===== config.mk =====
export PLATFORM = ihp-sg13g2
export DESIGN_NAME = alu_seq
export DESIGN_NICKNAME = d
export VERILOG_FILES = /design/src/rtl/alu_seq.sv
export SDC_FILE = /design/constraint.sdc
export NUM_CORES = 1
export LEC_CHECK = 0
export BUFFER_PORTS_ARGS = -buffer_cell sg13g2_buf_2
export CORE_AREA = 20 20 165 168
export CTS_BUF_LIST = sg13g2_buf_8
export CTS_CLUSTER_SIZE = 6
export DETAILED_ROUTE_END_ITERATION = 6
export DIE_AREA = 0 0 185 188
export HOLD_SLACK_MARGIN = 0.15
export PLACE_DENSITY = 0.59
export SLEW_MARGIN = 0
export SYNTH_ARGS = -nofsm -noshare
export SYNTH_HDL_FRONTEND = slang
export SYNTH_SLANG_ARGS = --single-unit

===== constraint.sdc =====
create_clock -name clk -period 1.93 [get_ports clk]
set_input_delay 0.193 -clock clk [delete_from_list [all_inputs] [get_ports clk]]
set_output_delay 0.193 -clock clk [all_outputs]
set_load 0.05 [all_outputs]

===== src/rtl/alu_seq.sv =====
`default_nettype none
// ============================================================================
//  Module   : alu_seq
//  Purpose  : Parametrised sequential ALU with valid/ready handshakes on the
//             operand and result sides. Opcodes 0-7 are logic/arithmetic,
//             8/9 are variable-amount shifts (amount taken from B, clamped
//             to ANCHO, ALUFlagIN used as fill bit). Flags are {N, Z, C, V}.
//  Options  : ALU_SEQ_BARREL_EN - single-cycle barrel shifter instead of the
//             one-position-per-cycle iterative shifter.
//  Revision : 1.0 - initial release
// ============================================================================
module alu_seq #(
    parameter int ANCHO = 8
) (
    input  logic             clk,
    input  logic             reset,
    input  logic             in_valid,
    output logic             in_ready,
    input  logic [ANCHO-1:0] A,
    input  logic [ANCHO-1:0] B,
    input  logic             ALUFlagIN,
    input  logic [3:0]       ALUControl,
    output logic             out_valid,
    input  logic             out_ready,
    output logic [ANCHO-1:0] ALUResult,
    output logic [3:0]       ALUFlags
);

    // Counter wide enough to hold the clamped shift amount 0..ANCHO
    localparam int               C_CW        = $clog2(ANCHO + 1);
    localparam logic [ANCHO-1:0] C_ANCHO_V   = ANCHO'(ANCHO);
    localparam logic [C_CW-1:0]  C_ANCHO_CNT = C_CW'(ANCHO);
    localparam logic [ANCHO-1:0] C_ONE       = {{(ANCHO-1){1'b0}}, 1'b1};
    localparam logic [ANCHO-1:0] C_MAX_POS   = {1'b0, {(ANCHO-1){1'b1}}};
    localparam logic [ANCHO-1:0] C_MIN_NEG   = {1'b1, {(ANCHO-1){1'b0}}};

    localparam logic [3:0] OP_AND = 4'd0;
    localparam logic [3:0] OP_OR  = 4'd1;
    localparam logic [3:0] OP_ADC = 4'd2;
    localparam logic [3:0] OP_INC = 4'd3;
    localparam logic [3:0] OP_DEC = 4'd4;
    localparam logic [3:0] OP_NOT = 4'd5;
    localparam logic [3:0] OP_SUB = 4'd6;
    localparam logic [3:0] OP_XOR = 4'd7;
    localparam logic [3:0] OP_SHL = 4'd8;
    localparam logic [3:0] OP_SHR = 4'd9;

    // EXEC is the operand-register stage: operands captured at accept are
    // evaluated there, which gives every single-step op a latency of one.
    typedef enum logic [1:0] {
        ST_IDLE  = 2'd0,
        ST_EXEC  = 2'd1,
`ifndef ALU_SEQ_BARREL_EN
        ST_SHIFT = 2'd2,
`endif
        ST_DONE  = 2'd3
    } state_t;

    state_t           state_q, state_d;
    logic [ANCHO-1:0] a_q, a_d;       // operand A, doubles as shift working register
    logic [ANCHO-1:0] b_q, b_d;
    logic [3:0]       op_q, op_d;
    logic             fin_q, fin_d;
    logic [ANCHO-1:0] res_q, res_d;
    logic [3:0]       flags_q, flags_d;

    logic [ANCHO:0]   w_sum;
    logic [ANCHO-1:0] w_res;
    logic             w_c;
    logic             w_v;
    logic             w_legal;
    logic [3:0]       w_flags;

    // Clamp a raw shift amount to ANCHO
    function automatic logic [C_CW-1:0] clamp_shamt(input logic [ANCHO-1:0] amt);
        return (amt >= C_ANCHO_V) ? C_ANCHO_CNT : amt[C_CW-1:0];
    endfunction

`ifdef ALU_SEQ_BARREL_EN
    logic [C_CW-1:0]  w_exec_shamt;
    logic [2*ANCHO:0] w_shl;
    logic [2*ANCHO:0] w_shr;

    // Shift amount for the barrel shifter, taken from the captured B
    always_comb w_exec_shamt = clamp_shamt(b_q);
`else
    localparam logic [C_CW-1:0] C_CNT_ONE = C_CW'(1);

    logic [C_CW-1:0]  cnt_q, cnt_d;
    logic [ANCHO-1:0] w_step;
    logic             w_step_c;
    logic             w_in_shift;

    // Decide at accept whether the op needs the iterative shift loop
    always_comb w_in_shift = ((ALUControl == OP_SHL) || (ALUControl == OP_SHR))
                             && (clamp_shamt(B) != '0);

    // One shift position per cycle; the bit that falls off becomes carry
    always_comb begin
        if (op_q == OP_SHL) begin
            w_step   = {a_q[ANCHO-2:0], fin_q};
            w_step_c = a_q[ANCHO-1];
        end else begin
            w_step   = {fin_q, a_q[ANCHO-1:1]};
            w_step_c = a_q[0];
        end
    end
`endif

    // Single-step ALU evaluated on the captured operands
    always_comb begin
        w_sum   = '0;
        w_res   = '0;
        w_c     = 1'b0;
        w_v     = 1'b0;
        w_legal = 1'b1;
`ifdef ALU_SEQ_BARREL_EN
        // Guard bit on the outside catches the last bit shifted out
        w_shl = {1'b0, a_q, {ANCHO{fin_q}}} << w_exec_shamt;
        w_shr = {{ANCHO{fin_q}}, a_q, 1'b0} >> w_exec_shamt;
`endif
        case (op_q)
            OP_AND: w_res = a_q & b_q;
            OP_OR:  w_res = a_q | b_q;
            OP_ADC: begin
                w_sum = {1'b0, a_q} + {1'b0, b_q} + {{ANCHO{1'b0}}, fin_q};
                w_res = w_sum[ANCHO-1:0];
                w_c   = w_sum[ANCHO];
                w_v   = (a_q[ANCHO-1] == b_q[ANCHO-1]) && (w_res[ANCHO-1] != a_q[ANCHO-1]);
            end
            OP_INC: begin
                w_sum = {1'b0, a_q} + {1'b0, C_ONE};
                w_res = w_sum[ANCHO-1:0];
                w_c   = w_sum[ANCHO];
                w_v   = (a_q == C_MAX_POS);
            end
            OP_DEC: begin
                w_res = a_q - C_ONE;
                w_c   = (a_q == '0);
                w_v   = (a_q == C_MIN_NEG);
            end
            OP_NOT: w_res = ~a_q;
            OP_SUB: begin
                w_sum = {1'b0, a_q} + {1'b0, ~b_q} + {1'b0, C_ONE};
                w_res = w_sum[ANCHO-1:0];
                w_c   = w_sum[ANCHO];
                w_v   = (a_q[ANCHO-1] != b_q[ANCHO-1]) && (w_res[ANCHO-1] != a_q[ANCHO-1]);
            end
            OP_XOR: w_res = a_q ^ b_q;
            OP_SHL, OP_SHR: begin
`ifdef ALU_SEQ_BARREL_EN
                if (op_q == OP_SHL) begin
                    w_res = w_shl[2*ANCHO-1:ANCHO];
                    w_c   = w_shl[2*ANCHO];
                end else begin
                    w_res = w_shr[ANCHO:1];
                    w_c   = w_shr[0];
                end
`else
                // Only zero-amount shifts reach this stage in the iterative build
                w_res = a_q;
`endif
            end
            default: w_legal = 1'b0;
        endcase
        w_flags = w_legal ? {w_res[ANCHO-1], (w_res == '0), w_c, w_v} : 4'b0000;
    end

    // Next-state and datapath register update
    always_comb begin
        state_d = state_q;
        a_d     = a_q;
        b_d     = b_q;
        op_d    = op_q;
        fin_d   = fin_q;
        res_d   = res_q;
        flags_d = flags_q;
`ifndef ALU_SEQ_BARREL_EN
        cnt_d   = cnt_q;
`endif
        case (state_q)
            ST_IDLE: begin
                if (in_valid) begin
                    a_d     = A;
                    b_d     = B;
                    op_d    = ALUControl;
                    fin_d   = ALUFlagIN;
                    state_d = ST_EXEC;
`ifndef ALU_SEQ_BARREL_EN
                    if (w_in_shift) begin
                        cnt_d   = clamp_shamt(B);
                        state_d = ST_SHIFT;
                    end
`endif
                end
            end
            ST_EXEC: begin
                res_d   = w_res;
                flags_d = w_flags;
                state_d = ST_DONE;
            end
`ifndef ALU_SEQ_BARREL_EN
            ST_SHIFT: begin
                a_d   = w_step;
                cnt_d = cnt_q - C_CNT_ONE;
                if (cnt_q == C_CNT_ONE) begin
                    res_d   = w_step;
                    flags_d = {w_step[ANCHO-1], (w_step == '0), w_step_c, 1'b0};
                    state_d = ST_DONE;
                end
            end
`endif
            ST_DONE: begin
                if (out_ready) begin
                    state_d = ST_IDLE;
                end
            end
            default: state_d = ST_IDLE;
        endcase
    end

    // State and datapath registers, asynchronously cleared
    always_ff @(posedge clk or posedge reset) begin
        if (reset) begin
            state_q <= ST_IDLE;
            a_q     <= '0;
            b_q     <= '0;
            op_q    <= '0;
            fin_q   <= 1'b0;
            res_q   <= '0;
            flags_q <= '0;
`ifndef ALU_SEQ_BARREL_EN
            cnt_q   <= '0;
`endif
        end else begin
            state_q <= state_d;
            a_q     <= a_d;
            b_q     <= b_d;
            op_q    <= op_d;
            fin_q   <= fin_d;
            res_q   <= res_d;
            flags_q <= flags_d;
`ifndef ALU_SEQ_BARREL_EN
            cnt_q   <= cnt_d;
`endif
        end
    end

    assign in_ready  = (state_q == ST_IDLE) && !reset;
    assign out_valid = (state_q == ST_DONE);
    assign ALUResult = res_q;
    assign ALUFlags  = flags_q;

endmodule
`default_nettype wire


### Yosys cells after proc, flatten, opt, wreduce, memory -nomap -nowiden

Cells that the tools add are included.

* $add $sub $neg: 7
* order comparisons: 1
* eq/ne operators: 25
* mux-type cells: 22
* bitwise operators: 5
* reductions and logical operators: 21

Operators by type and width (count)
* $pmux W8 S9: 1
* $pmux W8 S2: 2
* $logic_not A8 Y1: 3
* $mux W8: 3
* $mux W4: 5
* $add A8 B8 Y9: 2
* $eq A4 B3 Y1 const B: 4
* $eq A4 B4 Y1 const B: 4
* $not A8 Y8: 2
* $pmux W4 S2: 2
* $reduce_or A10 Y1: 1
* $add A8 B1 Y9 const B: 1
* $add A9 B1 Y9: 1
* $add A9 B1 Y9 const B: 1
* $and A8 B8 Y8: 1
* $eq A4 B1 Y1 const B: 2
* $eq A4 B2 Y1 const B: 2
* $eq A8 B7 Y1 const B: 1
* $eq A8 B8 Y1 const B: 1
* $ge A8 B4 Y1 const B: 1
* $mux W2: 4
* $or A8 B8 Y8: 1
* $pmux W1 S4: 2
* $pmux W2 S4: 1
* 20 further kinds: 33

* bits in registers: 39

### Longest topological paths before layout

Gate-level depths: netlist of the first run.

* depth after elaboration: 8
* depth in mapped cells: 12
* mapped depth without buffers: 9

### Least setup slack after synthesis of the first run

OpenSTA, ideal clock, no wires.

* path type: flip-flop to flip-flop
* start point: register fin_q
* end point: register flags_q[0], in the netlist ALUFlags[0]
* arrival: 1503 ps
* slack: 302 ps
* stages on the path, launching flop included: 11
* buffers on the path: 1
* cells stage by stage: dfrbpq_1 -> buf_16 -> nor2_2 -> nor4_2 -> a221oi_1 -> nor4_1 -> nor3_2 -> o21ai_1 -> mux2_1 -> a221oi_1 -> a21oi_1

* longest elaborated chain between the ends: 6

RTL lines
* start, declared: RTL line 63 `logic fin_q, fin_d;`
* start signal, assigned: RTL line 240 `fin_q <= fin_d;`
* $add A9 B1 Y9: RTL line 126 `w_sum = {1'b0, a_q} + {1'b0, b_q} + {{ANCHO{1'b0}}, fin_q};`
* $ne A1 B1 Y1: RTL line 129 `w_v = (a_q[ANCHO-1] == b_q[ANCHO-1]) && (w_res[ANCHO-1] != a_q[ANCHO-1]);`
* $logic_and A1 B1 Y1: RTL line 129
* $pmux W1 S4: RTL line 122 `case (op_q)`
* $mux W4: RTL line 166 `w_flags = w_legal ? {w_res[ANCHO-1], (w_res == '0), w_c, w_v} : 4'b0000;`
* $pmux W4 S2: RTL line 181 `case (state_q)`
* end signal, assigned: RTL line 242 `flags_q <= flags_d;`
* end, declared: RTL line 65 `logic [3:0] flags_q, flags_d;`

No other way between the ends.
A chain may end at the register's enable or synchronous reset.

### Final worst setup path of the first run

* start point: register a_q[1]
* end point: register flags_q[2], in the netlist ALUFlags[2]

* longest elaborated chain between the ends: 6
* elaborated cells between the ends (all ways): 17

RTL lines
* start, declared: RTL line 60 `logic [ANCHO-1:0] a_q, a_d;`
* start signal, assigned: RTL line 226 `a_q <= '0;`
* start signal, assigned: RTL line 237 `a_q <= a_d;`
* $add A8 B8 Y9 (on tied branches): RTL line 144, 126
* $add A9 B1 Y9 (on tied branches): RTL line 144, 126
* $pmux W8 S9: RTL line 122
* $logic_not A8 Y1: RTL line 166
* $mux W4: RTL line 166
* $pmux W4 S2 *: RTL line 181

Every way passes the cells marked *; elsewhere a longest branch is shown, timed or not. The select of a mux whose other input is x is not followed.

==> flow_metrics.py, run 1 <==
metrics = {
    "outcome": {
        "status": "complete, no violations",
    },
    "synth": {
        "synth_cell_types": 34,
        "syn-mean-instance-area_um2": 12.4,
        "ys_seq_area_share_pct": 27.4,
        "synth_nets": 572,
        "syn_area_mm2": 0.00680,
        "ys_seq_elements": 38,
        "synth_top_area_share_pct": 27.4,
        "synth_top_cell_by_area": "dfrbpq_1",
        "synth_area_leaders": "dfrbpq_1 (27%), o21ai_1 (10%), mux2_1 (6.1%)",
        "yosys_warnings": 1,
        "synthCells": 547,
    },
    "floorplanning": {
        "die_area_mm2": 0.0348,
        "core_area_mm2": 0.0208,
        "ioPinCount": 39,
        "initial_core_util_pct": 32.8,
        "tap_cells": 0,
        "die_w_um": 185,
        "rows": 38,
        "die_y_um": 188,
    },
    "worst_setup_path": {
        "endpoint": "ALUFlags[2]",
        "cp-startpoint": "a_q[1]",
        "ff2ff_setup_slack_ns": 0.10,
        "worstSetupEndpointType": "flip-flop",
        "crit_required_ns": 1.97,
        "critical_path_class": "flip-flop to flip-flop",
        "cp_top_family": "compound AO/OA/AOI/OAI gates",
        "cpMaxStageDelayCell": "a221oi_1",
        "cp.depth": 10,
        "crit_buf_inv": 1,
        "critPathMostFrequentCell": "a221oi_1",
        "slowest_delay_ns": 0.25,
        "cp_data_arrival_time_ns": 1.87,
        "crit_path_start_kind": "flip-flop",
        "reg2reg_to": "ALUFlags[2]",
        "path_cells": "buf_1 > nor2b_1 > a21oi_1 > a221oi_1 > nand3b_1 > nand2_1 > xnor2_1 > a221oi_1 > nand4_1 > o21ai_1",
        "cp_max_fo": 8,
        "r2r-start": "a_q[1]",
        "r2r_cells": 10,
    },
    "route": {
        "wire_per_inst_um": 27.4,
        "drc": 0,
        "dr.first_iter.drc_count": 280,
        "ant_nets": 0,
        "viasPerCell": 6.78,
        "drt-pass1-iter-count": 4,
        "postRouteWirelength_um": 17100,
        "vias": 4229,
    },
    "sta": {
        "worst_slack_ns": 0.101,
        "fin_crit_ns": 1.83,
        "slew_headroom_pct": 81.4,
        "worst_pin_slew_ns": 0.467,
        "drv_slew": 0,
        "drv_fanout": 0,
        "hold_viol": 0,
        "finalCritPeriodShare_pct": 94.8,
        "timing.fmax_ghz": 0.547,
        "fin_skew_ns": 0.00249,
        "setup_violations": 0,
        "setup-tns-final_ns": 0,
    },
    "cts": {
        "root_buffer": "buf_8",
        "htreeDepth": 3,
        "cts_max_path_buffers": 2,
        "cts-buffers-inserted": 9,
        "cts_num_sinks": 38,
        "insertion_delay_ns": 0.17,
        "clk_pin_slew_ns": 0.03,
        "cts_tree": "done",
    },
    "min_path": {
        "min_path_type": "input pin to flip-flop",
        "hp-start": "B[0]",
    },
    "power_and_ir_drop": {
        "powerDensity_mw_per_mm2": 842,
        "ir_drop_mv": 7.06,
        "power.leakage_nw": 853,
    },
    "cells_and_area": {
        "antenna_cells": 0,
        "layout-drive-gt1-share_pct": 10.3,
        "nFillCells": 1397,
        "fin_nets": 649,
        "area_growth_pct": 10.6,
        "stdcell_area_mm2": 0.00752,
    },
    "flow_run": {
        "cap_viol_max_count": 0,
    },
    "placement": {
        "place_ws_ns": 0.0744,
        "placed_area_mm2": 0.00723,
        "globalplace.congestion": 0.527,
        "post-dp-hpwl_um": 13900,
        "io_buffers": 38,
    },
    "global_routing": {
        "grt_overflow_total": 0,
        "grt_max_degree": 9,
        "antenna_found_initial": 0,
        "grt_pass1_vias": 4167,
        "grt_usage_pct": 6.60,
        "grt_pass1_wl_um": 26800,
    },
}
==> registers in the layout, summed over array words and instances (netlist names) <==
register and flops:
ALUFlags 3, ALUResult 8, a_q 8, fin_q 1, state_q 2, op_q 4
b_q 8, cnt_q 4
==> metal layers <==
layer	share of wire (%)	routed length [um]	up-vias	GRT usage (%)
Metal4	5.0	855	2	0
Metal2	50	8540	1975	16.2
Metal5	0.053	9	-	0
Metal1	-	-	2099	-
Metal3	45	7670	153	10.8
==> cell usage in the layout, fill, tap and decap left out, drive strengths merged, types with 12 or more instances in the layout <==
cell type / instances
nor2: 45
inv: 27
a21oi: 37
dfrbpq: 38
o21ai: 78
or2: 14
nand3: 20
buf: 129
nor2b: 25
mux2: 23
nor3: 22
a22oi: 19
nand3b: 13
nand2: 49
nand2b: 12
==> worst min-delay path by stage <==
stage | to | slack [ns] | depth (start not counted)
after floorplan | cnt_q[0] | 0.29 | 2
after global placement | ALUResult[3] | 0.29 | 2
after global routing | op_q[0] | 0.20 | 2
after CTS | cnt_q[0] | 0.21 | 3
final | cnt_q[0] | 0.21 | 3
after detailed placement | ALUResult[0] | 0.30 | 2
==> layout make-up <==
class / instances / area, um2 / share of cell area, %
inverters: 25 / 136 / 1.81
repair buffers: 120 / 973 / 12.9
multi-input cells: 430 / 4330 / 57.5
flip-flops and latches: 38 / 1860 / 24.8
clock buffers: 9 / 212 / 2.82
clock inverters: 2 / 10.9 / 0.145
==> where the power goes <==
part	switching, W	internal (W)	total (W)
clock	0.000219	0.000345	0.000565
sequential	0.000350	0.00161	0.00196
combinational	0.00230	0.00150	0.00381
total	0.00287	0.00346	0.00633
==> tightest hold or removal path: cells and delay by family <==
kind                   cells  cell delay, ns
buffers and inverters      1            0.07
AND/OR/NAND/NOR            2            0.09
==> cells by family after synthesis <==
logic type | share of synthesized area, %
compound gates | 21.8
xor+xnor | 2.78
buf+inv | 9.31
flops | 27.4
mux | 6.70
simple gates | 32.0
==> metrics by stage <==
stage | hold slack (ns) | util [%] | total power (W) | std cells
floorplan | 0.290 | - | 0.00467 | 547
global placement | 0.294 | 34.8 | 0.00560 | 608
detailed placement | 0.299 | 34.8 | 0.00564 | 608
CTS | 0.208 | 35.9 | 0.00623 | 619
global route | 0.203 | 36.2 | 0.00679 | 624
finish | 0.214 | 36.2 | 0.00633 | 624
==> repair_timing <==
item,4_1_cts,5_1_grt
hold buffers,0,0
setup endpoints to repair,0,4
gates resized for setup,0,5
setup buffers,0,5
==> Yosys cell counts (all sizes together) <==
cell type	n
xnor2	10
or3	2
xor2	3
inv	25
nand4	11
nand2b	12
a22oi	19
nor2b	25
a21o	6
or2	14
mux2	23
nor2	45
nand3	20
nand3b	13
a21oi	37
and4	1
a221oi	11
buf	54
dfrbpq	38
nor3	22
and2	11
or4	2
nor4	11
o21ai	78
nand2	49
mux4	1
and3	4
(Power assumes the default switching activity.)
==> run 2, diff against run 1 <==
--- a/config.mk
+++ b/config.mk
@@ -6,13 +6,12 @@
 export NUM_CORES = 1
 export LEC_CHECK = 0
 export BUFFER_PORTS_ARGS = -buffer_cell sg13g2_buf_2
-export CORE_AREA = 20 20 165 168
-export CTS_BUF_LIST = sg13g2_buf_8
+export CORE_AREA = 20 20 157 160
 export CTS_CLUSTER_SIZE = 6
 export DETAILED_ROUTE_END_ITERATION = 6
-export DIE_AREA = 0 0 185 188
+export DIE_AREA = 0 0 177 180
 export HOLD_SLACK_MARGIN = 0.15
-export PLACE_DENSITY = 0.59
+export PLACE_DENSITY = 0.63
 export SLEW_MARGIN = 0
 export SYNTH_ARGS = -nofsm -noshare
 export SYNTH_HDL_FRONTEND = slang
==> run 2 against run 1 <==
  * Wire length is 1.5% higher
  * Clock skew increased by 0.00082 ns
  * Sequential cell count unchanged
  * Combinational power about the same
  * Core utilization is 4.1 points higher
  * Die area fell by 8.4%
  * Highest routed layer unchanged
  * Setup slack better by 0.0067 ns
==> flow_metrics.py, run 2 (same netlist as run 1, synthesis figures left out) <==
metrics = {
    "global_routing": {
        "grt_pass1_vias": 4138,
        "antenna_found_initial": 0,
        "grt_overflow_total": 0,
        "grt_max_degree": 9,
        "gr-usage-metal4_pct": 0.543,
        "use_metal2_pct": 17.9,
        "grt_use_metal3_pct": 11.3,
        "grt_usage_pct": 7.27,
        "grt.busiest_layer": "Metal2",
        "grt_pass1_wl_um": 26900,
    },
    "placement": {
        "dp_cells": 608,
        "placed_area_mm2": 0.00722,
        "post-dp-hpwl_um": 14100,
        "globalplace.congestion": 0.522,
        "io_buffers": 38,
    },
    "sta": {
        "rsz0062_at_grt": "false",
        "timing.fmax_ghz": 0.549,
        "slew_headroom_pct": 75.3,
        "fin_skew_ns": 0.00331,
        "drv_fanout": 0,
        "drv_slew": 0,
        "setup-tns-final_ns": 0,
        "setup_violations": 0,
        "hold_viol": 0,
        "worst_pin_slew_ns": 0.619,
        "finalCritPeriodShare_pct": 94.4,
        "fin_crit_ns": 1.82,
    },
    "route": {
        "viasPerCell": 7.03,
        "vias": 4413,
        "wire_per_inst_um": 27.6,
        "postRouteWirelength_um": 17300,
        "dr.first_iter.drc_count": 349,
        "ant_nets": 0,
        "drt-pass1-iter-count": 4,
        "drc": 0,
    },
    "floorplanning": {
        "die_y_um": 180,
        "tap_cells": 0,
        "initial_core_util_pct": 36.5,
        "core_area_mm2": 0.0186,
        "rows": 36,
        "ioPinCount": 39,
        "die_area_mm2": 0.0319,
        "die_w_um": 177,
    },
    "worst_setup_path": {
        "cp_max_fo": 7,
        "critical_path_class": "flip-flop to flip-flop",
        "path_cells": "nor2b_1 > a21oi_1 > a221oi_1 > nand3b_1 > nand2_1 > xnor2_1 > a221oi_1 > buf_1 > a21oi_1 > mux2_1",
        "worstSetupEndpointType": "flip-flop",
        "cpMaxStageDelayCell": "dfrbpq_1",
        "crit_required_ns": 2.04,
        "crit_path_start_kind": "flip-flop",
        "slowest_delay_ns": 0.27,
        "cp_data_arrival_time_ns": 1.93,
    },
    "cells_and_area": {
        "layout_commonest_cell": "o21ai_1",
        "seqCellArea_mm2": 0.00187,
        "final_core_util_pct": 40.3,
        "layout_common_cells": "o21ai_1 (78), buf_1 (76), nand2_1 (48)",
        "antenna_cells": 0,
        "fin_nets": 653,
        "layout-drive-gt1-share_pct": 10.4,
        "finalNonFillerCells": 628,
        "stdcell_area_mm2": 0.00751,
        "nFillCells": 1217,
        "multi_input_area_mm2": 0.00434,
        "area_growth_pct": 10.4,
    },
    "power_and_ir_drop": {
        "seqPwrFrac_pct": 31.7,
        "power.share.switching_pct": 47.1,
        "clkPwrFrac_pct": 6.0,
        "ir_drop_mv": 10.7,
        "powerDensity_mw_per_mm2": 819,
        "power.switching_w": 0.00290,
        "power_frac_comb_pct": 62.3,
        "internal_power_w": 0.00325,
        "power.leakage_nw": 720,
    },
    "cts": {
        "htreeDepth": 3,
        "root_buffer": "buf_4",
        "cts-buffers-inserted": 9,
        "cts_num_sinks": 38,
        "insertion_delay_ns": 0.22,
        "clk_pin_slew_ns": 0.04,
        "cts_max_path_buffers": 2,
        "cts_tree": "done",
    },
    "outcome": {
        "status": "complete, no violations",
    },
    "min_path": {
        "min_path_type": "input pin to flip-flop",
    },
    "flow_run": {
        "cap_viol_max_count": 0,
    },
}
[run 2: cell count changes in the layout (fill, tap and decap cells not counted), moves of 2 or more]
cell | before | now
buf_4 | 0 | 10
buf_8 | 10 | 0
buf_1 | 72 | 76
buf_2 | 47 | 43
dfrbpq_1 | 38 | 34
dfrbpq_2 | 0 | 4
dlygate4sd3_1 | 0 | 4
nor4_1 | 9 | 7
nor4_2 | 2 | 4
[run 2: through the flow]
stage                     hold slack (ns)  worst slack [ns]  total power, W
after detailed placement            0.294            0.0623         0.00560
after CTS                           0.153            0.0279         0.00599
after global placement              0.292             0.110         0.00556
final                               0.157             0.107         0.00615
after global routing                0.152           0.00784         0.00657
after floorplan                     0.290             0.302         0.00467
[run 2: worst paths after layout]
path / cells past startpoint / to / start / slack (ns)
min in group asynchronous: 3 / a_q[2] / reset / 0.42
worst max-delay path: 10 / ALUResult[6] / b_q[0] / 0.11
worst min-delay path: 3 / cnt_q[0] / B[0] / 0.16
worst min register to register: 2 / ALUResult[4] / ALUResult[4] / 0.31
max in group asynchronous: 4 / cnt_q[3] / reset / 1.20
worst max register to register: 10 / ALUResult[6] / b_q[0] / 0.11
[run 2: area by class of cell]
type	instances	area share, %
Inverter	25	1.81
Clock inverter	2	0.145
Clock buffer	9	1.74
Sequential cell	38	24.9
Multi-Input combinational cell	430	57.8
Timing Repair Buffer	124	13.6
[run 2: critical path, delay by kind of cell, from the launching register on]
| family | cells | cell delay, ns |
|---|---|---|
| muxes | 1 | 0.13 |
| xor gates and xnor gates | 1 | 0.13 |
| AOI/OAI and AO/OA | 4 | 0.66 |
| buffers and inverters | 1 | 0.12 |
| and+or+nand+nor | 3 | 0.39 |
| DFF | 1 | 0.27 |
[run 2: repair_timing]
action,in CTS,in global routing
setup endpoints to repair,0,3
setup buffers,0,5
hold buffers,0,4
hold endpoints to repair,0,4
resized for setup,0,9
[run 2: layer usage]
layer   vias to the layer above  part of all wire [%]  wire, um
Metal3                      240                    44      7620
Metal5                        -                  0.42        72
Metal2                     2047                    48      8250
Metal4                       10                   8.0      1380
Metal1                     2116                     -         -
[run 2: power by group through the flow]
stage	clock [W]	combinational (W)	sequential, W
6_report	0.000370	0.00383	0.00195
5_1_grt	0.000409	0.00417	0.00200
4_1_cts	0.000371	0.00367	0.00194
3_5_place_dp	0	0.00364	0.00196
3_3_place_gp	0	0.00361	0.00194
2_1_floorplan	0	0.00278	0.00190
==> run 3, diff against run 2 <==
--- a/config.mk
+++ b/config.mk
@@ -7,9 +7,11 @@
 export LEC_CHECK = 0
 export BUFFER_PORTS_ARGS = -buffer_cell sg13g2_buf_2
 export CORE_AREA = 20 20 157 160
+export CTS_CLUSTER_DIAMETER = 120
 export CTS_CLUSTER_SIZE = 6
 export DETAILED_ROUTE_END_ITERATION = 6
 export DIE_AREA = 0 0 177 180
+export GPL_TIMING_DRIVEN = 0
 export HOLD_SLACK_MARGIN = 0.15
 export PLACE_DENSITY = 0.63
 export SLEW_MARGIN = 0
==> run 3 against run 2 <==
  * Wire length up 11%
  * Core utilization up 4.3 points
  * Sequential power down 8%
  * Sequential cell count unchanged
  * Clock skew up 0.0070 ns
  * Total power up 12%
  * Setup slack worse by 0.013 ns
  * Non-clock buffer count up 51
  * Final cell count up 8.1%
  * Fmax down 0.71%
==> flow_metrics.py, run 3 (same netlist as run 1, synthesis figures left out) <==
metrics = {
    "outcome": {
        "status": "complete, no violations",
    },
    "sta": {
        "drv_slew": 0,
        "slew_headroom_pct": 89.3,
        "worst_pin_slew_ns": 0.267,
        "finalCritPeriodShare_pct": 95.1,
        "setup_violations": 0,
        "fin_crit_ns": 1.84,
        "hold_viol": 0,
        "whs_ns": 0.164,
        "drv_fanout": 0,
        "fin_skew_ns": 0.0103,
        "worst_slack_ns": 0.0943,
        "timing.fmax_ghz": 0.545,
    },
    "global_routing": {
        "grt_pass1_vias": 4464,
        "grt_usage_pct": 7.97,
        "grt_overflow_total": 0,
        "grt_max_degree": 9,
        "grt_pass1_wl_um": 29400,
        "antenna_found_initial": 0,
    },
    "route": {
        "postRouteWirelength_um": 19300,
        "drt-pass1-iter-count": 4,
        "wire_per_inst_um": 28.4,
        "ant_nets": 0,
        "dr.first_iter.drc_count": 331,
        "drc": 0,
        "vias": 4696,
        "viasPerCell": 6.92,
    },
    "worst_setup_path": {
        "cp_data_arrival_time_ns": 1.93,
        "crit_path_start_kind": "flip-flop",
        "ff2ff_setup_slack_ns": 0.09,
        "r2r-start": "b_q[0]",
        "crit_required_ns": 2.02,
        "worstSetupEndpointType": "flip-flop",
        "cp_max_fo": 8,
        "critical_path_class": "flip-flop to flip-flop",
        "cp-startpoint": "b_q[0]",
    },
    "placement": {
        "place_ws_ns": -0.335,
        "globalplace.congestion": 0.514,
        "post-dp-hpwl_um": 15000,
        "placed_area_mm2": 0.00749,
        "io_buffers": 38,
    },
    "power_and_ir_drop": {
        "power.leakage_nw": 688,
        "clkPwrFrac_pct": 5.3,
        "powerDensity_mw_per_mm2": 826,
        "power.share.switching_pct": 45.3,
        "power_frac_comb_pct": 68.7,
        "seqPwrFrac_pct": 26.0,
        "ir_drop_mv": 6.80,
        "power.switching_w": 0.00311,
        "internal_power_w": 0.00375,
    },
    "min_path": {
        "min_path_type": "input pin to flip-flop",
        "hp-start": "ALUControl[2]",
    },
    "flow_run": {
        "cap_viol_max_count": 0,
    },
    "floorplanning": {
        "die_y_um": 180,
        "ioPinCount": 39,
        "tap_cells": 0,
        "core_area_mm2": 0.0186,
        "die_area_mm2": 0.0319,
        "initial_core_util_pct": 36.5,
        "die_w_um": 177,
        "rows": 36,
    },
    "cells_and_area": {
        "fin_nets": 704,
        "layout_common_cells": "buf_1 (78), o21ai_1 (78), buf_2 (65)",
        "final_core_util_pct": 44.7,
        "layout-drive-gt1-share_pct": 19.9,
        "area_growth_pct": 22.3,
        "nFillCells": 1163,
        "antenna_cells": 0,
        "stdcell_area_mm2": 0.00832,
    },
    "cts": {
        "cts_max_path_buffers": 2,
        "root_buffer": "buf_4",
        "clk_pin_slew_ns": 0.05,
        "htreeDepth": 3,
        "cts-buffers-inserted": 9,
        "cts_tree": "done",
        "insertion_delay_ns": 0.23,
        "cts_num_sinks": 38,
    },
}
run 3: changes by cell type in the layout (fill, tap and decap cells not counted), moves of 4 or more:
cell / previous run / this run
a21oi_1: 37 / 33
a21oi_2: 0 / 4
buf_2: 43 / 65
buf_4: 10 / 22
buf_8: 0 / 11
dfrbpq_1: 34 / 29
dfrbpq_2: 4 / 9
dlygate4sd3_1: 4 / 8
nor2b_1: 25 / 19
nor2b_2: 0 / 6
run 3: final timing paths:
kind	endpoint	cells past startpoint
setup / recovery	ALUFlags[2]	13
hold / removal	op_q[2]	2
setup reg to reg	ALUFlags[2]	13
hold reg to reg	ALUResult[3]	2
max in group asynchronous	a_q[6]	5
min in group asynchronous	b_q[5]	4
run 3: critical path, stage by stage (launching register included):
cell	delay [ns]
dfrbpq_2	0.20
buf_8	0.08
buf_8	0.08
nor2b_2	0.09
a221oi_1	0.22
buf_1	0.13
buf_1	0.08
o21ai_1	0.08
nand3_1	0.08
nand4_1	0.11
a21oi_1	0.15
and2_1	0.14
nand4_1	0.13
o21ai_1	0.12
run 3: what timing repair did:
item,4_1_cts,5_1_grt
endpoints found under the setup margin,13,8
setup buffers,15,19
endpoints found under the hold margin,2,6
pin swaps,12,25
hold buffers,2,6
gates resized for setup,29,67
run 3: cell type report:
type / count / area (um2) / area share (%)
multi-input combinational: 430 / 4420 / 53.2
inverter: 25 / 138 / 1.66
timing repair buffer: 127 / 1290 / 15.6
clock inverter: 2 / 10.9 / 0.131
sequential: 38 / 1880 / 22.6
clock buffer: 9 / 131 / 1.57
buffer: 48 / 441 / 5.30
run 3: power by group through the flow:
stage          sequential [W]  clock (W)  combinational, W
5_1_grt               0.00181   0.000400           0.00513
6_report              0.00179   0.000364           0.00472
2_1_floorplan         0.00190          0           0.00278
3_5_place_dp          0.00175          0           0.00409
3_3_place_gp          0.00175          0           0.00383
4_1_cts               0.00174   0.000369           0.00437
run 3: stage by stage:
| stage | total power [W] | TNS [ns] | std cells |
|---|---|---|---|
| 4_1_cts | 0.00648 | 0 | 659 |
| 5_1_grt | 0.00735 | -0.0278 | 679 |
| 3_3_place_gp | 0.00558 | -0.0244 | 585 |
| 6_report | 0.00687 | 0 | 679 |
| 2_1_floorplan | 0.00467 | 0 | 547 |
| 3_5_place_dp | 0.00584 | -1.85 | 632 |
run 3: per-layer routing:
metal | share of wire (%) | routed length (um) | vias to the layer above | global-route usage (%)
Metal5 | 0.47 | 90 | - | 0
Metal2 | 47 | 9000 | 2153 | 20.2
Metal4 | 11 | 2140 | 10 | 0.321
Metal1 | - | - | 2213 | -
Metal3 | 42 | 8080 | 320 | 12.2
